`src/rtl/game_seq.sv`:
```
// game_seq: round sequencer for the Flappy-Bird datapath.
//
// Runs the round state machine, gates world motion, filters collisions
// through a start-of-round grace window, counts pipes passed and keeps
// the best score since reset.
//
// Ports
//   clk, rst_n         system clock, async active-low reset
//   frame_tick         one-cycle pulse per video frame
//   btn_flap           debounced flap button level (clk domain)
//   collision          registered hit flag from the collision detector
//   bird_x             bird left edge
//   pipe1_x, pipe2_x   pipe left edges
//   state              current state (IDLE=0, PLAYING=1, DYING=2, OVER=3)
//   run_en             enables bird physics and pipe scroll
//   world_rst          one-cycle reload pulse for bird/pipe blocks
//   flap_pulse         one-cycle flap command
//   score              pipes passed this round (saturating)
//   best_score         highest score since reset
//   game_over          high in OVER
//
// state   | meaning
// --------+---------------------------------------------------------
// IDLE    | title screen, world frozen, waiting for a press
// PLAYING | world running, flaps forwarded, collisions after grace
// DYING   | world frozen for DEATH_FRAMES frame ticks
// OVER    | game over shown, press returns to IDLE
module game_seq #(
    parameter int PIPE_W       = 80,
    parameter int GRACE_FRAMES = 8,
    parameter int DEATH_FRAMES = 45,
    parameter int SCORE_MAX    = 999
) (
    input  logic        clk,
    input  logic        rst_n,
    input  logic        frame_tick,
    input  logic        btn_flap,
    input  logic        collision,
    input  logic [11:0] bird_x,
    input  logic [11:0] pipe1_x,
    input  logic [11:0] pipe2_x,
    output logic [1:0]  state,
    output logic        run_en,
    output logic        world_rst,
    output logic        flap_pulse,
    output logic [9:0]  score,
    output logic [9:0]  best_score,
    output logic        game_over
);

    typedef enum logic [1:0] {
        S_IDLE    = 2'd0,
        S_PLAYING = 2'd1,
        S_DYING   = 2'd2,
        S_OVER    = 2'd3
    } state_t;

    state_t      st, st_nxt;
    logic        btn_q;
    logic        press;
    logic        prev1, prev2;
    logic        passed1, passed2;
    logic        rise1, rise2;
    logic [15:0] grace_cnt, grace_nxt;
    logic [15:0] death_cnt, death_nxt;
    logic [9:0]  score_nxt, best_nxt, score_sat;
    logic [10:0] score_sum;
    logic        run_en_nxt, world_rst_nxt, flap_nxt, game_over_nxt;

    assign state = st;
    assign press = btn_flap & ~btn_q;

    // 13-bit compare so pipe_x + PIPE_W cannot wrap past the bird.
    assign passed1 = ({1'b0, pipe1_x} + 13'(PIPE_W)) < {1'b0, bird_x};
    assign passed2 = ({1'b0, pipe2_x} + 13'(PIPE_W)) < {1'b0, bird_x};
    assign rise1   = passed1 & ~prev1;
    assign rise2   = passed2 & ~prev2;

    assign score_sum = {1'b0, score} + {10'd0, rise1} + {10'd0, rise2};
    assign score_sat = (score_sum > 11'(SCORE_MAX)) ? 10'(SCORE_MAX) : score_sum[9:0];

    always_ff @(posedge clk or negedge rst_n) begin
        if (!rst_n) st <= S_IDLE;
        else        st <= st_nxt;
    end

    always_comb begin
        st_nxt        = st;
        grace_nxt     = grace_cnt;
        death_nxt     = death_cnt;
        score_nxt     = score;
        best_nxt      = best_score;
        world_rst_nxt = 1'b0;
        flap_nxt      = 1'b0;
        case (st)
            S_IDLE: begin
                if (press) begin
                    st_nxt        = S_PLAYING;
                    world_rst_nxt = 1'b1;
                    score_nxt     = 10'd0;
                    grace_nxt     = 16'(GRACE_FRAMES);
                end
            end
            S_PLAYING: begin
                // Positions are being reloaded during world_rst; ignore pass edges.
                if (!world_rst) score_nxt = score_sat;
                if (frame_tick && grace_cnt != 16'd0) grace_nxt = grace_cnt - 16'd1;
                if (collision && grace_cnt == 16'd0) begin
                    st_nxt    = S_DYING;
                    death_nxt = 16'(DEATH_FRAMES);
                end else if (press) begin
                    flap_nxt = 1'b1;
                end
            end
            S_DYING: begin
                if (frame_tick) begin
                    if (death_cnt <= 16'd1) begin
                        st_nxt    = S_OVER;
                        death_nxt = 16'd0;
                        if (score > best_score) best_nxt = score;
                    end else begin
                        death_nxt = death_cnt - 16'd1;
                    end
                end
            end
            S_OVER: begin
                if (press) begin
                    st_nxt        = S_IDLE;
                    world_rst_nxt = 1'b1;
                end
            end
            default: st_nxt = S_IDLE;
        endcase
        run_en_nxt    = (st_nxt == S_PLAYING);
        game_over_nxt = (st_nxt == S_OVER);
    end

    always_ff @(posedge clk or negedge rst_n) begin
        if (!rst_n) begin
            btn_q      <= 1'b1;
            prev1      <= 1'b1;
            prev2      <= 1'b1;
            grace_cnt  <= 16'd0;
            death_cnt  <= 16'd0;
            score      <= 10'd0;
            best_score <= 10'd0;
            run_en     <= 1'b0;
            world_rst  <= 1'b0;
            flap_pulse <= 1'b0;
            game_over  <= 1'b0;
        end else begin
            btn_q      <= btn_flap;
            // Forcing prev high while reloading keeps a pipe that starts
            // left of the bird from scoring.
            prev1      <= world_rst ? 1'b1 : passed1;
            prev2      <= world_rst ? 1'b1 : passed2;
            grace_cnt  <= grace_nxt;
            death_cnt  <= death_nxt;
            score      <= score_nxt;
            best_score <= best_nxt;
            run_en     <= run_en_nxt;
            world_rst  <= world_rst_nxt;
            flap_pulse <= flap_nxt;
            game_over  <= game_over_nxt;
        end
    end

endmodule

```
`config.mk`:
```
export PLATFORM = ihp-sg13g2
export DESIGN_NAME = game_seq
export DESIGN_NICKNAME = d
export VERILOG_FILES = /design/src/rtl/game_seq.sv
export SDC_FILE = /design/constraint.sdc
export NUM_CORES = 1
export LEC_CHECK = 0
export BUFFER_PORTS_ARGS = -buffer_cell sg13g2_buf_4
export CAP_MARGIN = 20
export CORE_ASPECT_RATIO = 0.8
export CORE_MARGIN = 22
export CORE_UTILIZATION = 30
export DETAILED_ROUTE_END_ITERATION = 6
export PLACE_DENSITY_LB_ADDON = 0.2
export SETUP_SLACK_MARGIN = 0.3
export SYNTH_ARGS = -nofsm -noshare
export SYNTH_HDL_FRONTEND = slang
export SYNTH_SLANG_ARGS = --single-unit
```
`constraint.sdc`:
```
create_clock -name clk -period 2.8 [get_ports clk]
set_clock_uncertainty 0.1 [all_clocks]
set_input_delay 0.14 -clock clk [delete_from_list [all_inputs] [get_ports clk]]
set_output_delay 0.14 -clock clk [all_outputs]
set_load 0.03 [all_outputs]
```
**Yosys cells after proc, flatten, opt, wreduce, memory -nomap -nowiden**

Index checks and enable logic that the tools add are counted.

- Logic and storage cells: 74
- Input port bits: 41
- Output and inout port bits: 26
- Register bits: 61

- Reductions and logical operators: 12
- Equal/unequal tests: 10
- Muxes and demuxes: 23
- $add $sub $neg: 6
- Magnitude comparators: 5
- Bitwise logic cells: 6

Operators by type and width:

| kind | number |
|---|---|
| $mux W16 | 5 |
| $pmux W16 S2 | 2 |
| $sub A16 B1 Y16 const B | 2 |
| $mux W10 | 3 |
| $add A12 B7 Y13 const B | 2 |
| $lt A13 B12 Y1 | 2 |
| $pmux W10 S2 | 1 |
| $le A16 B1 Y1 const B | 1 |
| $logic_not A16 Y1 | 1 |
| $reduce_bool A16 Y1 | 1 |
| $add A10 B1 Y11 | 1 |
| $add A11 B1 Y11 | 1 |
| $gt A11 B10 Y1 const B | 1 |
| $gt A10 B10 Y1 | 1 |
| $mux W2 | 5 |
| $ne A2 B2 Y1 const B | 5 |
| $reduce_and A3 Y1 | 3 |
| $pmux W2 S4 | 1 |
| $eq A2 B2 Y1 const B | 3 |
| $mux W1 | 6 |
| $eq A2 B1 Y1 const B | 2 |
| $reduce_and A4 Y1 | 1 |
| $reduce_bool A2 Y1 | 2 |
| $and A1 B1 Y1 | 3 |
| other kinds (4) | 7 |

**Depth between registers and ports, before layout**

Gate-level depths: netlist of the first run.

- Depth in word-level cells: 9
- Mapped depth: 13
- Gate-level depth less buffers: 10

**Worst setup path before layout of the first run**

No wires, ideal clock.

- Path kind: input port to flip-flop
- Start: input pipe1_x[4]
- End: register score[7]
- Stages: 13
- Slack: 0.902 ns
- Arrival: 1.660 ns
- Path through: buf_8 a21o_1 buf_4 and2_2 xor2_1 a221oi_1 nand2_2 nand2b_2 a221oi_1 or3_1 buf_8 nand4_1 a221oi_1

- Cells in the longest elaborated chain, start to end: 9

RTL lines:

| item | line | source |
|---|---|---|
| from (decl) | 40 | `input logic [11:0] pipe1_x,` |
| $add A12 B7 Y13 (*) | 74 | `assign passed1 = ({1'b0, pipe1_x} + 13'(PIPE_W)) < {1'b0, bird_x};` |
| $lt A13 B12 Y1 (*) | 74 |  |
| $and A1 B1 Y1 (*) | 76 | `assign rise1 = passed1 & ~prev1;` |
| $add A10 B1 Y11 (*) | 79 | `assign score_sum = {1'b0, score} + {10'd0, rise1} + {10'd0, rise2};` |
| $add A11 B1 Y11 (*) | 79 |  |
| $gt A11 B10 Y1 | 80 | `assign score_sat = (score_sum > 11'(SCORE_MAX)) ? 10'(SCORE_MAX) : score_sum[9:0];` |
| $mux W10 (*) | 80 |  |
| $mux W10 (*) | 106 | `if (!world_rst) score_nxt = score_sat;` |
| $pmux W10 S2 (*) | 95 | `case (st)` |
| to (signal assigned) | 159 | `score <= score_nxt;` |
| to (decl) | 46 | `output logic [9:0] score,` |

Mark *: on every way between the ends. The rest lies on a longest branch, timed or not. The select of a mux whose other input is x is not followed.
A chain may end at the register's enable or synchronous reset.

**Worst setup path after layout of the first run**

- Start: register grace_cnt[0]
- End: register death_cnt[4]

- Cells in the longest elaborated chain, start to end: 4

RTL lines:

| item | line | source |
|---|---|---|
| from (decl) | 64 | `logic [15:0] grace_cnt, grace_nxt;` |
| from (signal assigned) | 157 | `grace_cnt <= grace_nxt;` |
| $logic_not A16 Y1 | 108 | `if (collision && grace_cnt == 16'd0) begin` |
| $logic_and A1 B1 Y1 | 108 |  |
| $ne A2 B2 Y1 (no source line) | - |  |
| $reduce_and A3 Y1 (no source line) | - |  |
| to (signal assigned) | 158 | `death_cnt <= death_nxt;` |
| to (decl) | 65 | `logic [15:0] death_cnt, death_nxt;` |

Every way passes these cells.

==> Implementation_results.wiki, run 1 <==
{| class="wikitable"
! Metric !! Value
|-
| Hpwl dp || ~13000 um
|-
| Width of the die || roughly 220 um
|-
| Drc violations || 0
|-
| DRT Wirelength || roughly 17000 um
|-
| Placement row count || 37
|-
| Hold WS || roughly 0.056 ns
|-
| WHS Path Cells || 4
|-
| Routed length on Metal2 || 8560 um
|-
| Crit path max fanout || 8
|-
| Worst flop-to-flop path endpoint || death_cnt[4]
|-
| Reg clk slew, reported paths || 0.03 ns
|-
| Fmax || 449 MHz
|-
| Worst reg2reg setup slack || approximately 0.57 ns
|-
| Die Area || 42200 sq um
|-
| Layout cell share with drive strength beyond 1 || approximately 15%
|-
| Number of antenna repair diodes || 0
|-
| H-tree Lvls || 4
|-
| Metal4 routed wirelength || ~220 um
|-
| Initial antenna violation count || 0
|-
| DRC violation total after the first TritonRoute iteration || about 190
|-
| Fin Setup TNS || 0 ns
|-
| Hold-fix buffer count after cts || 4
|-
| Data arrival, critical path || around 2.3 ns
|-
| Dpl cell area || between 8000 and 9000 sq um
|-
| Area contributors post-synth || sg13g2_dfrbpq_1 38%, sg13g2_o21ai_1 9.5%, sg13g2_nand2_1 4.4%, sg13g2_nor2_1 4.1%, sg13g2_a21oi_1 3.8%
|-
| Maximum Capacitance Violations || 0
|-
| NumNets Final || 693
|-
| Max Transition Viols Final || 0
|-
| Starting Density || a little under a third
|-
| Sequential standard cell area || roughly 3000 sq um
|-
| Top flip-flop cell by instance count after synthesis || sg13g2_dfrbpq_1
|-
| Pin count of the biggest net entering global routing || 17
|-
| YS warnings || 1
|-
| Worst reg2reg path startpoint || grace_cnt[0]
|-
| Area of the placeable core || roughly 25000 sq um
|-
| Die Y || 188 um
|-
| Maximum VDD drop || between 4 and 5 mV
|-
| Type of the setup path with the least slack || reg -> reg
|-
| Worst Min Path Start || bird_x[10]
|-
| Per-cell via count in the routed design || 6.30
|-
| Latest clock arrival within the worst-skew pair || roughly 0.30 ns
|-
| Slew of the pin with the lowest slew margin || around 0.37 ns
|-
| Leakage power figure || ~1000 nW
|-
| Seq/Total Area, Yosys || roughly two fifths
|-
| Maximum clock path buffer count || 2
|-
| First-pass iteration count of the detailed router || 4
|-
| Vias in the first global route || between 4000 and 5000
|-
| Port Buffer Count || 66
|-
| Final ANT Viol Nets || 0
|-
| Area of combinational cells with multiple inputs || roughly 4100 sq um
|-
| Worst path required time || approximately 2.9 ns
|-
| Post-Syn Instances || around 570
|-
| Synthesized Nets || ~610
|-
| Type of origin of the critical path || flop
|-
| PD cells || 378 nW/um^2
|-
| Most frequent cell after synthesis || sg13g2_o21ai_1
|-
| Worst Reg-to-Reg Cells || 10
|-
| TritonCTS clock tree || done
|-
| Endpoint, Worst Hold || prev1
|-
| Routed wire length per instance || approximately 26 um
|-
| Fill cell instance count of the final layout || ~1600
|-
| Number of top-level pins || 67
|-
| Clock period minus worst slack || 2.23 ns
|-
| Synth top area share || a little under two fifths
|-
| Endpoint type of the worst setup path || flop
|-
| Slew headroom || 85.4%
|-
| Hold violation count in the final report || 0
|-
| Synthesized flop and latch total || 61
|-
| Mean post-synth cell area || about 14 sq um
|-
| Violated checks || max-fanout violations
|-
| Global placer's final weighted congestion || between 0.5 and 0.6
|-
| Run status || finished, violations left
|-
| Max-fanout violation count || 1
|-
| Tap cell instance count || 0
|-
| Type of the most critical hold path || in -> reg
|-
| RSZ-0062 raised after global routing || false
|-
| Tot GR Track Use || approximately 5.4%
|-
| Portion of the clock cycle consumed by the worst path in the final layout || 79.6%
|-
| Synth cell types || 37
|-
| Count of endpoints failing setup in the final report || 0
|-
| Summed area of non-filler cells in the final layout || 9410 sq um
|-
| Post-synth top cells || 82 x sg13g2_o21ai_1, 61 x sg13g2_dfrbpq_1, 55 x sg13g2_inv_1
|-
| Root buf cell || sg13g2_buf_8
|-
| Wire length of the first global-routing pass || around 27000 um
|-
| Num Clock Sinks || between 60 and 70
|-
| Overflow left after global routing || 0
|-
| Highest metal used || Metal4
|-
| Area growth from synthesis to layout || 20.8%
|-
| Cell taking the most area after synthesis || sg13g2_dfrbpq_1
|-
| Post-cts resize count || 0
|-
| Routed wl Metal3 || 8080 um
|-
| Inserted Clock Buffers || 17
|-
| Post CTS Setup Buffer Count || 0
|-
| Vias || a little over 4000
|-
| Cell area after technology mapping || about 7800 sq um
|}
placed cells by master (no fill, tap or decap), types with 16 or more instances in the layout:
cell type / count
sg13g2_a21o_1: 19
sg13g2_buf_4: 66
sg13g2_nor2_1: 44
sg13g2_nand2_1: 47
sg13g2_nand2b_1: 28
sg13g2_a21oi_1: 33
sg13g2_o21ai_1: 82
sg13g2_buf_16: 16
sg13g2_a22oi_1: 17
sg13g2_dfrbpq_1: 61
sg13g2_inv_1: 58
sg13g2_nor3_1: 17
sg13g2_buf_1: 26
state kept, by name, summed over array words and instances, names as in the netlist:
signal and count:
death_cnt 16, grace_cnt 16, best_score 10, score 10, state 2, btn_q 1, flap_pulse 1, game_over 1
prev1 1, prev2 1, run_en 1, world_rst 1
kinds of logic (layout without fill, tap and decap cells):
logic type / after synthesis / in the layout / synth area share [%]
xor+xnor: 10 / 10 / 1.86
buf+inv: 90 / 171 / 8.41
compound gates: 168 / 168 / 22.0
mux: 7 / 7 / 1.63
simple gates: 236 / 236 / 27.7
flops: 61 / 61 / 38.4
area by class of cell:
type	count	area share, %
multi-input combinational	421	44.1
clock inverter	3	0.173
timing repair buffer	96	12.9
inverter	55	3.18
clock buffer	17	7.96
sequential	61	31.7
worst max path at each step:
stage	from	cells past startpoint	slack [ns]	end
floorplan	pipe1_x[4]	13	0.90	score[7]
global placement	pipe1_x[5]	12	0.64	score[7]
detailed placement	grace_cnt[0]	10	0.62	death_cnt[4]
CTS	grace_cnt[0]	10	0.60	death_cnt[4]
global route	grace_cnt[0]	10	0.37	death_cnt[4]
finish	grace_cnt[0]	10	0.57	death_cnt[4]
metal layers:
layer / global-route usage (%) / up-vias
Metal2: 12.3 / 1874
Metal3: 9.41 / 61
Metal5: 0 / -
Metal4: 0 / 0
Metal1: - / 2181
per-stage QoR:
stage | total power, mW | setup WS [ns] | utilization [%] | std cells
detailed placement | 2.38 | 0.618 | 34.1 | 629
global route | 3.73 | 0.367 | 37.4 | 653
finish | 3.56 | 0.572 | 37.4 | 653
global placement | 2.36 | 0.639 | 34.1 | 629
floorplan | 2.11 | 0.902 | - | 572
CTS | 3.58 | 0.603 | 37.4 | 653
where the power goes:
group	internal, mW	switching, mW	total (mW)
registers	1.42	0.111	1.53
clock network	0.856	0.329	1.19
logic	0.328	0.507	0.836
worst max-delay path: stages (launching register included):
cell	delay, ns
sg13g2_dfrbpq_1	0.23
sg13g2_nor3_2	0.15
sg13g2_nand4_1	0.23
sg13g2_nor4_2	0.19
sg13g2_nand2b_2	0.12
sg13g2_nor3_2	0.18
sg13g2_nand2_2	0.11
sg13g2_o21ai_1	0.24
sg13g2_buf_1	0.25
sg13g2_nand2b_2	0.15
sg13g2_o21ai_1	0.13
No activity file was read; power rests on OpenSTA's default activity.
==> run 2, diff against run 1 <==
==> constraint.sdc (replaced) <==
create_clock -name clk -period 1.9 [get_ports clk]
set_clock_uncertainty 0.1 [all_clocks]
set_input_delay 0.095 -clock clk [delete_from_list [all_inputs] [get_ports clk]]
set_output_delay 0.095 -clock clk [all_outputs]
set_load 0.03 [all_outputs]
==> run 2 against run 1 <==
  * The flow still finishes with violations (max-fanout violations)
  * Final cell count is 11% higher
  * Sequential share of layout area is 2.9 points lower
  * Sequential power is 48% higher
  * Non-clock buffer count is 61 higher
  * Worst setup slack worse by 0.39 ns
  * Power is 58% higher
  * Die area stayed put
  * Register-to-register slack worse by 0.39 ns
  * Critical path type unchanged
==> Implementation_results.wiki, run 2 (synthesized netlist as in run 1, its figures left out) <==
{| class="wikitable"
! Metric !! Value
|-
| Placement row count || 37 (unchanged)
|-
| Final setup slack of the worst path || 0.186 ns (was 0.572 ns)
|-
| Wire length of the first global-routing pass || 27500 um (was 26500 um)
|-
| Worst flop-to-flop path endpoint || death_cnt[13] (was death_cnt[4])
|-
| Hpwl dp || 13800 um (was 13400 um)
|-
| Worst Reg-to-Reg Cells || 11 (was 10)
|-
| Fill cell instance count of the final layout || 1595 (was 1646)
|-
| Num Clock Sinks || 61 (unchanged)
|-
| Endpoint, Worst Hold || prev1 (unchanged)
|-
| Final core utilization || 41.4% (was 37.4%)
|-
| Number of antenna repair diodes || 0 (unchanged)
|-
| Initial antenna violation count || 0 (unchanged)
|-
| Number of placed cells counting well taps || 657 (was 629)
|-
| DRC violation total after the first TritonRoute iteration || 211 (was 187)
|-
| Slew of the pin with the lowest slew margin || 0.381 ns (was 0.366 ns)
|-
| Worst setup slack after placement || 0.00739 ns (was 0.618 ns)
|-
| Layout cell share with drive strength beyond 1 || 22.3% (was 14.9%)
|-
| First-pass iteration count of the detailed router || 4 (unchanged)
|-
| Hold WS || 0.0304 ns (was 0.0559 ns)
|-
| WHS Path Cells || 4 (unchanged)
|-
| Final ANT Viol Nets || 0 (unchanged)
|-
| Fin cells || 726 (was 653)
|-
| Violated checks || max-fanout violations (unchanged)
|-
| H-tree Lvls || 4 (unchanged)
|-
| RSZ-0062 raised after global routing || true (was false)
|-
| Area of the placeable core || 25200 sq um (unchanged)
|-
| PnR Total Power || 5.61 mW (was 3.56 mW)
|-
| Area growth from synthesis to layout || 33.6% (was 20.8%)
|-
| Inserted Clock Buffers || 17 (unchanged)
|-
| Die Y || 188 um (unchanged)
|-
| Tap cell instance count || 0 (unchanged)
|-
| Reg clk slew, reported paths || 0.03 ns (about the same)
|-
| Worst reg2reg setup slack || 0.19 ns (was 0.57 ns)
|-
| Largest registers || death_cnt (16), grace_cnt (16) (unchanged)
|-
| Crit path max fanout || 5 (was 8)
|-
| Hold violation count in the final report || 0 (unchanged)
|-
| Dpl cell area || 8880 sq um (was 8580 sq um)
|-
| Worst Min Path Start || bird_x[10] (unchanged)
|-
| Global placer's final weighted congestion || 0.506 (was 0.515)
|-
| Overflow left after global routing || 0 (unchanged)
|-
| Max Transition Viols Final || 0 (unchanged)
|-
| NumNets Final || 754 (was 693)
|-
| Port Buffer Count || 66 (unchanged)
|-
| Count of endpoints failing setup in the final report || 0 (unchanged)
|-
| Worst reg2reg path startpoint || grace_cnt[1] (was grace_cnt[0])
|-
| Type of the most critical hold path || in -> reg (unchanged)
|-
| TritonCTS clock tree || done (unchanged)
|-
| DRT Wirelength || 17800 um (was 16900 um)
|-
| Number of top-level pins || 67 (unchanged)
|-
| Routed wire length per instance || 24.5 um (was 25.8 um)
|-
| Maximum clock path buffer count || 2 (unchanged)
|-
| Worst path required time || 1.97 ns (was 2.85 ns)
|-
| Maximum VDD drop || 12.5 mV (was 4.35 mV)
|-
| Fin Setup TNS || 0 ns (unchanged)
|-
| Drc violations || 0 (unchanged)
|-
| Endpoint type of the worst setup path || flop (unchanged)
|-
| Latest clock arrival within the worst-skew pair || 0.29 ns (was 0.30 ns)
|-
| Width of the die || 224 um (unchanged)
|-
| Leakage power figure || 991 nW (was 1040 nW)
|-
| Root buf cell || sg13g2_buf_8 (unchanged)
|-
| Startpoint of the most critical setup path || grace_cnt[1] (was grace_cnt[0])
|-
| Max-fanout violation count || 1 (unchanged)
|-
| Vias || 4430 (was 4116)
|-
| Starting Density || 30.9% (unchanged)
|-
| Type of the setup path with the least slack || reg -> reg (unchanged)
|-
| Fmax || 583 MHz (was 449 MHz)
|-
| Clock period minus worst slack || 1.71 ns (was 2.23 ns)
|-
| Maximum Capacitance Violations || 0 (unchanged)
|-
| Tot GR Track Use || 5.53% (was 5.35%)
|-
| Slew headroom || 84.8% (was 85.4%)
|-
| Most common library cell in the layout ignoring fill and taps || sg13g2_o21ai_1 (unchanged)
|-
| Pin count of the biggest net entering global routing || 17 (unchanged)
|-
| Die Area || 42200 sq um (unchanged)
|-
| Leading cell types in the layout, fill and taps excluded || 82 x sg13g2_o21ai_1, 76 x sg13g2_buf_1, 65 x sg13g2_buf_4 (was 82 x sg13g2_o21ai_1, 66 x sg13g2_buf_4, 61 x sg13g2_dfrbpq_1)
|-
| Vias in the first global route || 4407 (was 4201)
|-
| Summed area of non-filler cells in the final layout || 10400 sq um (was 9410 sq um)
|-
| Per-cell via count in the routed design || 6.10 (was 6.30)
|-
| Type of origin of the critical path || flop (unchanged)
|-
| Portion of the clock cycle consumed by the worst path in the final layout || 90.2% (was 79.6%)
|-
| Run status || finished, violations left (unchanged)
|-
| PD cells || 538 nW/um^2 (was 378 nW/um^2)
|-
| Data arrival, critical path || 1.79 ns (was 2.28 ns)
|}
==> run 2: changes by cell type in the layout (fill, tap and decap cells not counted), moves of 7 or more <==
cell,change
sg13g2_a21oi_1,-7
sg13g2_buf_2,+10
sg13g2_buf_1,+50
sg13g2_dfrbpq_1,-9
sg13g2_a21oi_2,+7
sg13g2_dfrbpq_2,+9
sg13g2_buf_8,+12
==> run 2: what timing repair did <==
item	in CTS	in global routing
gates cloned	0	0
pin swaps	32	41
hold endpoints to repair	6	0
resized for setup	27	36
hold buffers	4	0
setup buffers	13	20
endpoints found under the setup margin	42	52
==> run 2: cell type report <==
type                            instances  area, sq um  share of cell area [%]
Multi-Input combinational cell        421         4310                    41.4
Sequential cell                        61         3000                    28.9
Timing Repair Buffer                  157         1940                    18.6
Clock buffer                           29          836                    8.03
Inverter                               55          305                    2.93
Clock inverter                          3         16.3                   0.157
==> run 2: worst max-delay path, cell delays in order (launching register included) <==
cell,delay (ns)
sg13g2_dfrbpq_2,0.20
sg13g2_nor3_2,0.10
sg13g2_nand4_1,0.18
sg13g2_nor4_2,0.17
sg13g2_nand2b_2,0.09
sg13g2_nor3_2,0.14
sg13g2_and2_1,0.14
sg13g2_a22oi_1,0.12
sg13g2_buf_4,0.14
sg13g2_buf_1,0.07
sg13g2_o21ai_1,0.09
sg13g2_o21ai_1,0.06
==> run 2: how the worst max path moves through the flow <==
| stage | to |
|---|---|
| floorplan | score[7] |
| global placement | score[5] |
| detailed placement | score[5] |
| CTS | death_cnt[7] |
| global route | grace_cnt[11] |
| finish | death_cnt[13] |
==> run 2: routing by layer <==
metal	track usage, %	up-vias	wire length (um)
Metal5	0	-	3
Metal4	0	2	561
Metal3	9.30	116	8060
Metal2	13.2	1985	9180
Metal1	-	2327	-
==> run 2: power by group <==
group | internal [mW] | total (mW) | switching, mW
clock network | 1.33 | 1.82 | 0.489
registers | 2.11 | 2.27 | 0.162
logic | 0.677 | 1.51 | 0.834
==> run 3, diff against run 2 <==
--- a/config.mk
+++ b/config.mk
@@ -5,7 +5,7 @@
 export SDC_FILE = /design/constraint.sdc
 export NUM_CORES = 1
 export LEC_CHECK = 0
-export BUFFER_PORTS_ARGS = -buffer_cell sg13g2_buf_4
+export BUFFER_PORTS_ARGS = -buffer_cell sg13g2_buf_2
 export CAP_MARGIN = 20
 export CORE_ASPECT_RATIO = 0.8
 export CORE_MARGIN = 22
==> run 3 against run 2 <==
  * The run still ends with max-fanout violations unresolved
  * Maximum frequency is 5.5% lower
  * Combinational power rose by 3%
  * Global-route usage grew 0.18 points
  * Core utilization fell by 0.30 points
  * Via count rose by 2.5%
  * Die area stayed put
  * First-iteration DRC count down 6.6%
  * Highest routed layer is now Metal4
==> Implementation_results.wiki, run 3 (synthesized netlist as in run 1, its figures left out) <==
{| class="wikitable"
! Metric !! Value
|-
| Area of the placeable core || 25200 sq um (unchanged)
|-
| Placement row count || 37 (unchanged)
|-
| Clock period minus worst slack || 1.81 ns (was 1.71 ns)
|-
| Die Area || 42200 sq um (unchanged)
|-
| Num Clock Sinks || 61 (unchanged)
|-
| Proportion of power drawn by the clock network || 32.6% (was 32.5%)
|-
| Slew of the pin with the lowest slew margin || 0.401 ns (was 0.381 ns)
|-
| Type of the setup path with the least slack || reg -> reg (unchanged)
|-
| Final core utilization || 41.1% (was 41.4%)
|-
| Switching power summed over all nets || 1.53 mW (was 1.49 mW)
|-
| NumNets Final || 784 (was 754)
|-
| Width of the die || 224 um (unchanged)
|-
| Global placer's final weighted congestion || 0.505 (was 0.506)
|-
| Hold violation count in the final report || 0 (unchanged)
|-
| Portion of the clock cycle consumed by the worst path in the final layout || 95.4% (was 90.2%)
|-
| Largest registers || death_cnt (16), grace_cnt (16) (unchanged)
|-
| Routed wire length per instance || 24.0 um (was 24.5 um)
|-
| H-tree Lvls || 4 (unchanged)
|-
| Layout cell share with drive strength beyond 1 || 22.4% (was 22.3%)
|-
| Number of top-level pins || 67 (unchanged)
|-
| Leakage power figure || 985 nW (was 991 nW)
|-
| Type of origin of the critical path || flop (unchanged)
|-
| Max Transition Viols Final || 0 (unchanged)
|-
| Vias || 4540 (was 4430)
|-
| Stage delay of the slowest cell on the critical path || 0.19 ns (was 0.20 ns)
|-
| Type of the most critical hold path || in -> reg (unchanged)
|-
| Metal4 routed wirelength || 579 um (was 561 um)
|-
| Capturing instance or port of the critical path || death_cnt[12] (was death_cnt[13])
|-
| RSZ-0062 raised after global routing || true (unchanged)
|-
| Number of antenna repair diodes || 0 (unchanged)
|-
| Initial antenna violation count || 0 (unchanged)
|-
| Worst reg2reg path startpoint || grace_cnt[4] (was grace_cnt[1])
|-
| Startpoint of the most critical setup path || grace_cnt[4] (was grace_cnt[1])
|-
| Wire length of the first global-routing pass || 28600 um (was 27500 um)
|-
| Maximum VDD drop || 9.39 mV (was 12.5 mV)
|-
| Final setup slack of the worst path || 0.0866 ns (was 0.186 ns)
|-
| Combinational share of power || 27.5% (was 27.0%)
|-
| Root buf cell || sg13g2_buf_8 (unchanged)
|-
| Leading cell types in the layout, fill and taps excluded || 99 x sg13g2_buf_1, 82 x sg13g2_o21ai_1, 79 x sg13g2_buf_2 (was 82 x sg13g2_o21ai_1, 76 x sg13g2_buf_1, 65 x sg13g2_buf_4)
|-
| Slew headroom || 84.0% (was 84.8%)
|-
| Reg clk slew, reported paths || 0.03 ns (about the same)
|-
| Hpwl dp || 13900 um (was 13800 um)
|-
| Hold WS || 0.0308 ns (was 0.0304 ns)
|-
| Violated checks || max-fanout violations (unchanged)
|-
| Per-cell via count in the routed design || 6.01 (was 6.10)
|-
| Worst setup slack after placement || -0.00437 ns (was 0.00739 ns)
|-
| Latest clock arrival within the worst-skew pair || 0.30 ns (was 0.29 ns)
|-
| Final ANT Viol Nets || 0 (unchanged)
|-
| Worst reg2reg setup slack || 0.09 ns (was 0.19 ns)
|-
| Run status || finished, violations left (unchanged)
|-
| PD cells || 546 nW/um^2 (was 538 nW/um^2)
|-
| Tot GR Track Use || 5.71% (was 5.53%)
|-
| Crit path max fanout || 4 (was 5)
|-
| Fmax || 551 MHz (was 583 MHz)
|-
| Count of endpoints failing setup in the final report || 0 (unchanged)
|-
| Switching share of total power || 27.1% (was 26.5%)
|-
| DRT Wirelength || 18100 um (was 17800 um)
|-
| Routed length on Metal2 || 9490 um (was 9180 um)
|-
| Pint || 4.11 mW (was 4.12 mW)
|-
| Inserted Clock Buffers || 17 (unchanged)
|-
| Highest metal used || Metal4 (was Metal5)
|-
| Worst Reg-to-Reg Cells || 13 (was 11)
|-
| Port Buffer Count || 66 (unchanged)
|-
| Die Y || 188 um (unchanged)
|-
| Maximum clock path buffer count || 2 (unchanged)
|-
| Overflow left after global routing || 0 (unchanged)
|-
| Summed area of non-filler cells in the final layout || 10300 sq um (was 10400 sq um)
|-
| Worst flop-to-flop path endpoint || death_cnt[12] (was death_cnt[13])
|-
| Vias in the first global route || 4600 (was 4407)
|-
| Library cell contributing the largest single delay on the critical path || sg13g2_dfrbpq_2 (unchanged)
|-
| Endpoint type of the worst setup path || flop (unchanged)
|-
| Most common library cell in the layout ignoring fill and taps || sg13g2_buf_1 (was sg13g2_o21ai_1)
|-
| DRC violation total after the first TritonRoute iteration || 197 (was 211)
|-
| CP cell instances || nor3_2, nand4_1, buf_2, nor4_2, nand2b_2, nor3_2, and2_1, a22oi_1, buf_4, nor2_2, buf_2, a22oi_1, inv_1 (was nor3_2, nand4_1, nor4_2, nand2b_2, nor3_2, and2_1, a22oi_1, buf_4, buf_1, o21ai_1, o21ai_1)
|-
| Pin count of the biggest net entering global routing || 17 (unchanged)
|-
| Maximum Capacitance Violations || 0 (unchanged)
|-
| Max-fanout violation count || 1 (unchanged)
|-
| Worst path required time || 1.98 ns (was 1.97 ns)
|-
| Data arrival, critical path || 1.89 ns (was 1.79 ns)
|-
| Dpl cell area || 8650 sq um (was 8880 sq um)
|-
| Tap cell instance count || 0 (unchanged)
|-
| Sequential Power Share || 40.0% (was 40.5%)
|-
| Routed wl Metal3 || 8070 um (was 8060 um)
|-
| Starting Density || 30.9% (unchanged)
|-
| TritonCTS clock tree || done (unchanged)
|-
| Drc violations || 0 (unchanged)
|-
| Area growth from synthesis to layout || 32.6% (was 33.6%)
|-
| First-pass iteration count of the detailed router || 4 (unchanged)
|}
run 3: how the worst min path moves through the flow:
stage          startpoint     to  slack (ns)  cells past startpoint
5_1_grt        bird_x[10]  prev1        0.06                      4
2_1_floorplan    btn_flap  btn_q        0.05                      1
4_1_cts        bird_x[10]  prev1        0.03                      4
6_report       bird_x[10]  prev1        0.03                      4
3_5_place_dp     btn_flap  btn_q        0.12                      2
3_3_place_gp     btn_flap  btn_q        0.12                      2
run 3: layout make-up:
type	count	area, sq um
Sequential cell	61	3000
Clock inverter	3	16.3
Fill cell	1626	14800
Inverter	55	305
Timing Repair Buffer	187	1840
Clock buffer	29	836
Multi-Input combinational cell	421	4330
run 3: critical path, delay by kind of cell (launching register included):
family                 cells  cell delay [ns]
and+or+nand+nor            7             0.88
AOI/OAI and AO/OA          2             0.14
DFF                        1             0.19
buffers and inverters      4             0.40
run 3: power groups by stage:
| stage | clock network (mW) | logic, mW | registers [mW] |
|---|---|---|---|
| after CTS | 1.86 | 1.41 | 2.25 |
| after global routing | 1.93 | 1.72 | 2.28 |
| after detailed placement | 0 | 1.31 | 2.27 |
| after global placement | 0 | 1.29 | 2.26 |
| final | 1.84 | 1.55 | 2.25 |
| after floorplan | 0 | 0.879 | 2.29 |
run 3: what timing repair did:
item / in CTS / in global routing
hold buffers: 4 / 0
endpoints found under the setup margin: 42 / 54
resized for setup: 20 / 49
pin swaps: 17 / 45
setup buffers: 15 / 31
cloned: 0 / 0
hold endpoints to repair: 6 / 0
run 3: per-layer routing:
metal / GRT usage, % / vias to the layer above
Metal5: 0 / -
Metal4: 0.0728 / 0
Metal3: 9.50 / 103
Metal2: 13.7 / 2047
Metal1: - / 2390
run 3: metrics by stage:
step / power (mW) / instances / TNS (ns)
after detailed placement: 3.58 / 674 / -0.00437
after CTS: 5.52 / 725 / 0
after floorplan: 3.17 / 572 / 0
after global routing: 5.93 / 756 / -0.417
final: 5.64 / 756 / 0
after global placement: 3.55 / 674 / 0
